## config.mk

```make
export PLATFORM = asap7
export DESIGN_NAME = beep_scheduler
export DESIGN_NICKNAME = d
export VERILOG_FILES = /design/src/rtl/beep_scheduler.sv
export SDC_FILE = /design/constraint.sdc
export NUM_CORES = 1
export LEC_CHECK = 0
export BUFFER_PORTS_ARGS = -buffer_cell BUFx3_ASAP7_75t_R
export CORE_UTILIZATION = 60
export CORNER = TC
export CTS_CLUSTER_DIAMETER = 30
export DETAILED_ROUTE_END_ITERATION = 10
export PLACE_DENSITY = 0.8
export SETUP_SLACK_MARGIN = 5.0
export SLEW_MARGIN = 20
export SYNTH_ARGS = -nofsm -noshare
export SYNTH_HDL_FRONTEND = slang
export SYNTH_SLANG_ARGS = --single-unit
```

## constraint.sdc

```tcl
# times in ps, capacitances in fF
create_clock -name clk -period 420 [get_ports clk]
set_input_delay 21 -clock clk [delete_from_list [all_inputs] [get_ports clk]]
set_output_delay 21 -clock clk [all_outputs]
set_load 1 [all_outputs]
```

## src/rtl/beep_scheduler.sv

```systemverilog
// Piezo beep sequencer: four prioritised request classes, preemptive, slot-timed bursts.
// Optional BEEP_MUTE_EN adds a `mute` input that gates beep on the output path only.
module beep_scheduler #(
  parameter int SLOT_CYCLES = 50_000_000,
  parameter int HP0 = 95548,
  parameter int HP1 = 85136,
  parameter int HP2 = 75838,
  parameter int HP3 = 47778,
  parameter int N0 = 4,
  parameter int N1 = 4,
  parameter int N2 = 1,
  parameter int N3 = 2
) (
  input  logic       clk,
  input  logic       rst,
  input  logic [3:0] req,
  input  logic       cancel,
`ifdef BEEP_MUTE_EN
  input  logic       mute,
`endif
  output logic       beep,
  output logic       busy,
  output logic [1:0] active_id,
  output logic       done,
  output logic [1:0] done_id
);

  localparam int SW = (SLOT_CYCLES > 1) ? $clog2(SLOT_CYCLES) : 1;
  localparam logic [SW-1:0] SLOT_LAST = SW'(SLOT_CYCLES - 1);

  typedef enum logic [1:0] {IDLE = 2'd0, TONE = 2'd1, GAP = 2'd2} state_t;

  state_t          state_r, state_n;
  logic [3:0]      pending_r, pending_n, req_eff_s;
  logic [1:0]      active_id_r, active_id_n;
  logic [3:0]      burst_r, burst_n;
  logic [SW-1:0]   slot_r, slot_n;
  logic [16:0]     hp_r, hp_n;
  logic            beep_r, beep_n;
  logic            busy_r;
  logic            done_r, done_n;
  logic [1:0]      done_id_r, done_id_n;
  logic            gnt_valid_s, preempt_s, do_grant_s;
  logic [1:0]      gnt_idx_s;

  function automatic logic [16:0] hp_of(input logic [1:0] k);
    case (k)
      2'd0:    hp_of = 17'(HP0);
      2'd1:    hp_of = 17'(HP1);
      2'd2:    hp_of = 17'(HP2);
      2'd3:    hp_of = 17'(HP3);
      default: hp_of = 17'(HP3);
    endcase
  endfunction

  function automatic logic [3:0] n_of(input logic [1:0] k);
    case (k)
      2'd0:    n_of = 4'(N0);
      2'd1:    n_of = 4'(N1);
      2'd2:    n_of = 4'(N2);
      2'd3:    n_of = 4'(N3);
      default: n_of = 4'(N3);
    endcase
  endfunction

  // Lowest pending index wins; preemption only by a strictly higher-priority class
  always_comb begin
    gnt_valid_s = 1'b1;
    gnt_idx_s   = 2'd0;
    if (pending_r[0])      gnt_idx_s = 2'd0;
    else if (pending_r[1]) gnt_idx_s = 2'd1;
    else if (pending_r[2]) gnt_idx_s = 2'd2;
    else if (pending_r[3]) gnt_idx_s = 2'd3;
    else                   gnt_valid_s = 1'b0;
    preempt_s = gnt_valid_s && (gnt_idx_s < active_id_r);
  end

  // Next-state, counters, request capture and done pulse
  always_comb begin
    req_eff_s   = req & ~((state_r != IDLE) ? (4'b0001 << active_id_r) : 4'b0000);
    state_n     = state_r;
    pending_n   = pending_r | req_eff_s;
    active_id_n = active_id_r;
    burst_n     = burst_r;
    slot_n      = slot_r;
    hp_n        = hp_r;
    beep_n      = beep_r;
    done_n      = 1'b0;
    done_id_n   = done_id_r;
    do_grant_s  = 1'b0;

    case (state_r)
      IDLE: begin
        if (gnt_valid_s) do_grant_s = 1'b1;
        else             state_n = IDLE;
      end
      TONE: begin
        if (preempt_s) begin
          do_grant_s = 1'b1;
        end else if (slot_r == SLOT_LAST) begin
          slot_n  = '0;
          hp_n    = 17'd0;
          beep_n  = 1'b0;
          burst_n = burst_r - 4'd1;
          if (burst_r != 4'd1) begin
            state_n = GAP;
          end else begin
            done_n    = 1'b1;
            done_id_n = active_id_r;
            if (gnt_valid_s) do_grant_s = 1'b1;
            else             state_n = IDLE;
          end
        end else begin
          slot_n = slot_r + SW'(1);
          if (hp_r == hp_of(active_id_r) - 17'd1) begin
            hp_n   = 17'd0;
            beep_n = ~beep_r;
          end else begin
            hp_n = hp_r + 17'd1;
          end
        end
      end
      GAP: begin
        if (preempt_s) begin
          do_grant_s = 1'b1;
        end else if (slot_r == SLOT_LAST) begin
          state_n = TONE;
          slot_n  = '0;
          hp_n    = 17'd0;
          beep_n  = 1'b0;
        end else begin
          slot_n = slot_r + SW'(1);
        end
      end
      default: state_n = IDLE;
    endcase

    // cancel beats any grant or request on the same edge
    if (cancel) begin
      state_n     = IDLE;
      pending_n   = 4'b0000;
      active_id_n = active_id_r;
      burst_n     = 4'd0;
      slot_n      = '0;
      hp_n        = 17'd0;
      beep_n      = 1'b0;
      done_n      = 1'b0;
      done_id_n   = done_id_r;
    end else if (do_grant_s) begin
      state_n              = TONE;
      active_id_n          = gnt_idx_s;
      burst_n              = n_of(gnt_idx_s);
      slot_n               = '0;
      hp_n                 = 17'd0;
      beep_n               = 1'b0;
      pending_n[gnt_idx_s] = 1'b0;
    end else begin
      pending_n = pending_r | req_eff_s;
    end
  end

  // State and output registers with synchronous reset
  always_ff @(posedge clk) begin
    if (rst) begin
      state_r     <= IDLE;
      pending_r   <= 4'b0000;
      active_id_r <= 2'd0;
      burst_r     <= 4'd0;
      slot_r      <= '0;
      hp_r        <= 17'd0;
      beep_r      <= 1'b0;
      busy_r      <= 1'b0;
      done_r      <= 1'b0;
      done_id_r   <= 2'd0;
    end else begin
      state_r     <= state_n;
      pending_r   <= pending_n;
      active_id_r <= active_id_n;
      burst_r     <= burst_n;
      slot_r      <= slot_n;
      hp_r        <= hp_n;
      beep_r      <= beep_n;
      busy_r      <= (state_n != IDLE);
      done_r      <= done_n;
      done_id_r   <= done_id_n;
    end
  end

`ifdef BEEP_MUTE_EN
  assign beep = beep_r & ~mute;
`else
  assign beep = beep_r;
`endif
  assign busy      = busy_r;
  assign active_id = active_id_r;
  assign done      = done_r;
  assign done_id   = done_id_r;

endmodule

```

==> results of run 1 <==
## registers in the layout, indices dropped and copies added (netlist names)
| name | flops |
|---|---|
| done_id | 2 |
| slot_r | 26 |
| active_id | 2 |
| busy | 1 |
| beep | 1 |
| hp_r | 17 |
| burst_r | 4 |
| done | 1 |
| state_r | 2 |
| pending_r | 4 |
## worst paths after layout
kind | from | endpoint | slack, ps | cells past startpoint
max | active_id[0] | hp_r[16] | 27 | 6
min | req[2] | pending_r[2] | 3 | 4
max reg2reg | active_id[0] | hp_r[16] | 27 | 6
min reg2reg | slot_r[20] | slot_r[20] | 65 | 2
## cell type report
class / count / area [sq um] / area share
multi-input cells: 309 / 32.9 / 0.570
flip-flops and latches: 60 / 17.5 / 0.303
repair buffers: 24 / 1.98 / 0.0344
well taps: 68 / 1.98 / 0.0344
inverters: 44 / 1.94 / 0.0336
clock buffers: 13 / 1.17 / 0.0202
clock inverters: 3 / 0.219 / 0.00379
## cells in the mapped netlist, drive strengths merged
library cell / count
NOR3: 3
XOR2: 10
DFFHQN: 60
AO221: 1
AND5: 10
NOR2: 17
AO21: 18
AND4: 15
XNOR2: 8
AND3: 25
OA21: 15
OAI22: 3
OAI21: 11
AO211: 1
OA211: 14
OR5: 11
AOI211: 3
OR3: 24
OR4: 13
INV: 44
OA22: 1
AOI22: 4
NAND2: 32
OA31: 6
AO22: 4
OR2: 13
AND2: 35
AO32: 5
AOI21: 6
NAND3: 1
BUF: 22
## metal layers
layer | share of wire | GRT usage
M7 | 0 | 0
M6 | 0 | 0
M5 | 0.018 | 0.0213
M4 | 0.092 | 0.0293
M3 | 0.50 | 0.191
M2 | 0.39 | 0.218
## worst max-delay path, stage by stage (launching register included)
cell and delay, ps:
DFFHQNx1 105, INVx2 38, OR4x1 49, AO22x1 31
OR5x1 92, AND5x1 48, OA21x2 23
## metrics by stage
step | hold slack, ps | cell area (sq um)
after floorplan | 36.5 | 54.1
after global placement | 40.6 | 55.7
after detailed placement | 40.6 | 55.7
after CTS | 1.94 | 57.6
after global routing | 0.204 | 57.7
final | 2.95 | 57.7
## what timing repair did
action | 4_1_cts | 5_1_grt
hold buffers | 7 | 1
endpoints found under the hold margin | 7 | 1
setup endpoints to repair | 0 | 0
## logic make-up (layout without fill, tap and decap cells)
| logic type | Yosys count | after routing | synth area share |
|---|---|---|---|
| simple gates | 199 | 199 | 0.348 |
| compound gates | 92 | 92 | 0.207 |
| buf+inv | 66 | 84 | 0.0687 |
| flops | 60 | 60 | 0.323 |
| xor+xnor | 18 | 18 | 0.0533 |
## power by group
group	switching [W]	leakage, nW	total [W]	internal (W)
combinational	0.0000231	38.4	0.0000410	0.0000178
sequential	0.00000394	13.2	0.000174	0.000170
clock	0.0000647	1.49	0.000110	0.0000450
## placed cells by master (no fill, tap or decap), drive strengths merged, types with 13 or more instances in the layout
cell and count:
OR2 13, OA211 14, AND3 25, AND4 15, NAND2 32, BUF 37, OA21 15, DFFHQN 60
INV 47, AO21 18, AND2 35, NOR2 17, OR4 13, OR3 24
==> impl_results.md, run 1 <==
* Outcome: completed
* Clock skew at 6.86 ps
* CTS Root Buffer Type: BUFx2
* RSZ-0062 raised after global routing: false
* CTS tree: done
* Routed Antenna Nets at 0
* Kind of critical path: register to register
* Wire per inst at 1.95 microns
* CTS Buf Count at 9
* Initial core utilization at 0.624
* Minimum clock period at 393 ps
* Vias per inst at 7.76
* Ys Warns at 1
* # clock sinks at 60
* Setup tns final at 0 ps
* M3 wire length at 508 microns
* Hold WC Path Type: input pin to register
* Grt total ovfl at 0
* Top cells by area, synth: DFFHQNx1 32%, AND2x2 5.7%, NAND2x1 5.2%
* P&R area growth vs syn at 6.60%
* First-pass GRT wire length at 1670 microns
* Ant. Diodes at 0
* Port bufs at 13
* IO Pins at 14
* Fmax at 2540 MHz
* Number of global-route vias before repair at 3692
* Die Wd at 11.5 microns
* Total Nets Final at 455
* Worst-path clk slew at 35 ps
* Die ar. at 132 sq um
* Placed Instances at 497
* Seq/Total Area, Yosys at 0.323
* DRT Pass-1 Iters at 2
* DRC Markers at 0
* Pleak at 53.1 nW
* DRT Wirelength at 1010 microns
* Slack of the critical path at 26.8 ps
* Worst-path fanout max at 16
* Top-area cell type share of the netlist area at 0.323
* H-tree Lvls at 3
* Dpl hpwl at 714 microns
* WL M2 at 394 microns
* Syn_nets at 442
* MaxCap Viol Count at 0
* Drt initial violations at 116
* Avg Synthesized Cell Area at 0.124 sq um
* Peak VDD IR at 2.22 mV
* Post-Syn Area at 54.1 sq um
* Synth area leader: DFFHQNx1
* PD cells at 5640 nW/um^2
* Max-slew violations at 0
* Share of layout cells above drive strength 1 at 0.329
* CTS max path bufs at 2
* Synth cell types at 38
* Row cnt at 34
* Setup crit end kind: register
* WP data required at 482 ps
* Vias at 4043
* #FFs+latches synth at 60
* Post_cts resized at 0
* Total track usage at 0.0944
* Final worst-path cycle share at 0.936
* Final Total Pwr at 0.000325 W
* Syn Inst Count at 435
* Arrival time of the worst setup path at 455 ps
* Core box area at 86.8 sq um
* Final core utilization at 0.665
* Clock latency at the later pin of the worst-skew pair at 64 ps
* WL M4 at 93 microns
* Routability congestion estimate at 0.570
* Max-slew headroom at 0.643
* Chip height at 11.5 microns
* Worst slack at placement at 33.1 ps
* Pin count of the biggest net entering global routing at 31
* Slew @ Worst Pin at 114 ps
* Postcts setup bufs at 0
* # fillers at 433
* Final cell count without fillers at 521
* Final Hold Vio Count at 0
* Finish-stage setup viols at 0
* Startpoint Class: register
Power figures use the tool's default switching activity.
==> run 2, diff against run 1 <==
- PLACE_DENSITY: 0.8 -> 0.91
==> impl_results.md, run 2 (synthesized netlist as in run 1, its figures left out) <==
* Dpl hpwl at 710 microns (was 714 microns)
* First-pass GRT wire length at 1600 microns (was 1670 microns)
* Slack of the critical path at 32.5 ps (was 26.8 ps)
* DRT Pass-1 Iters at 6 (was 2)
* Routability congestion estimate at 0.622 (was 0.570)
* Worst hold margin at 4.41 ps (was 2.95 ps)
* DRT Wirelength at 977 microns (was 1010 microns)
* MaxCap Viol Count at 0 (unchanged)
* WL M2 at 368 microns (was 394 microns)
* Row cnt at 34 (unchanged)
* IO Pins at 14 (unchanged)
* WL M4 at 105 microns (was 93 microns)
* Total track usage at 0.0905 (was 0.0944)
* Wire per inst at 1.88 microns (was 1.95 microns)
* Chip height at 11.5 microns (unchanged)
* Port bufs at 13 (unchanged)
* DRC Markers at 0 (unchanged)
* CTS tree: done (unchanged)
* Fin area at 58.2 sq um (was 57.7 sq um)
* Final worst-path cycle share at 0.923 (was 0.936)
* Core box area at 86.8 sq um (unchanged)
* Clock latency at the later pin of the worst-skew pair at 63 ps (was 64 ps)
* Peak VDD IR at 2.19 mV (was 2.22 mV)
* CTS Buf Count at 9 (unchanged)
* Max reg flops at 26 (unchanged)
* Initial core utilization at 0.624 (unchanged)
* Worst-path fanout max at 16 (unchanged)
* Setup crit end kind: register (unchanged)
* Final core utilization at 0.671 (was 0.665)
* # clock sinks at 60 (unchanged)
* H-tree Lvls at 3 (unchanged)
* Commonest cells after routing, fill and taps aside: 60 x DFFHQNx1, 43 x INVx1, 35 x AND2x2, 32 x NAND2x1, 25 x AND3x1 (unchanged)
* Hold WC Path Type: input pin to register (unchanged)
* Drt initial violations at 153 (was 116)
* Outcome: completed (unchanged)
* Number of global-route vias before repair at 3528 (was 3692)
* Commonest non-fill, non-tap cell in the layout: DFFHQNx1 (unchanged)
* Pin count of the biggest net entering global routing at 28 (was 31)
* Max-slew headroom at 0.644 (was 0.643)
* Vias per inst at 7.61 (was 7.76)
* Share of layout cells above drive strength 1 at 0.327 (was 0.329)
* Routed Antenna Nets at 0 (unchanged)
* PD cells at 6120 nW/um^2 (was 5640 nW/um^2)
* CTS max path bufs at 2 (unchanged)
* Die ar. at 132 sq um (unchanged)
* Post_cts resized at 0 (unchanged)
* Vias at 3958 (was 4043)
* RSZ-0062 raised after global routing: false (unchanged)
* Minimum clock period at 388 ps (was 393 ps)
* M3 wire length at 478 microns (was 508 microns)
* Ant. Diodes at 0 (unchanged)
* WP data required at 479 ps (was 482 ps)
* Arrival time of the worst setup path at 447 ps (was 455 ps)
* CTS Root Buffer Type: BUFx2 (unchanged)
* Largest register by flop count: slot_r (unchanged)
* Grt total ovfl at 0 (unchanged)
* Die Wd at 11.5 microns (unchanged)
* Top Registers: slot_r x26, hp_r x17 (unchanged)
* Clock skew at 5.73 ps (was 6.86 ps)
* Final Hold Vio Count at 0 (unchanged)
* Setup tns final at 0 ps (unchanged)
* Pleak at 54.0 nW (was 53.1 nW)
* Kind of critical path: register to register (unchanged)
* P&R area growth vs syn at 7.49% (was 6.60%)
* Worst slack at placement at 47.4 ps (was 33.1 ps)
* Area after DPL at 55.8 sq um (was 55.7 sq um)
* Fmax at 2580 MHz (was 2540 MHz)
* Startpoint Class: register (unchanged)
* Slew @ Worst Pin at 114 ps (about the same)
* Total Nets Final at 454 (was 455)
* Worst-path clk slew at 34 ps (was 35 ps)
* Finish-stage setup viols at 0 (unchanged)
* Max-slew violations at 0 (unchanged)
## run 2: cell types whose count changed in the layout (fill, tap and decap cells not counted)
cell and delta:
BUFx3 -1, INVx3 -2, BUFx24 +1, BUFx10 +1
BUFx2 -1, BUFx6f +1
## run 2: final cells by class
type / instances / area [sq um]
flip-flops and latches: 60 / 17.5
repair buffers: 23 / 1.97
fillers: 410 / 28.6
well taps: 68 / 1.98
clock inverters: 1 / 0.0729
inverters: 44 / 1.94
clock buffers: 15 / 1.81
multi-input cells: 309 / 32.9
## run 2: where the power goes
group	switching (W)	leakage [nW]	internal [W]
Sequential	0.00000387	13.2	0.000171
Combinational	0.0000229	38.5	0.0000177
Clock	0.0000644	2.36	0.0000765
## run 2: metal layers
layer | vias up | track usage | share of wire
M7 | - | 0 | 0
M6 | 0 | 0 | 0
M5 | 0 | 0.0294 | 0.026
M4 | 32 | 0.0233 | 0.11
M3 | 267 | 0.176 | 0.49
M2 | 2081 | 0.213 | 0.38
M1 | 1578 | - | -
## run 2: per-stage QoR
step / cells / total power [W]
after floorplan: 435 / 0.000217
after global placement: 497 / 0.000220
after detailed placement: 497 / 0.000221
after CTS: 520 / 0.000355
after global routing: 520 / 0.000364
final: 520 / 0.000356
## run 2: worst max-delay path, stage by stage, from the launching register on
cell and delay [ps]:
DFFHQNx1 100, INVx2 37, OR4x1 49, AO22x1 32
OR5x1 90, AND5x1 48, OA21x2 23
## run 2: path summary, 6_finish.rpt
| kind | cells past startpoint | startpoint | slack (ps) | to |
|---|---|---|---|---|
| setup / recovery | 6 | active_id[0] | 32 | hp_r[10] |
| hold / removal | 4 | cancel | 4 | burst_r[0] |
| setup reg to reg | 6 | active_id[0] | 32 | hp_r[10] |
| hold reg to reg | 2 | slot_r[23] | 65 | slot_r[23] |
## run 2: what timing repair did
| item | 4_1_cts | 5_1_grt |
|---|---|---|
| endpoints found under the hold margin | 7 | 0 |
| hold buffers | 7 | 0 |
| setup buffers | 0 | 0 |
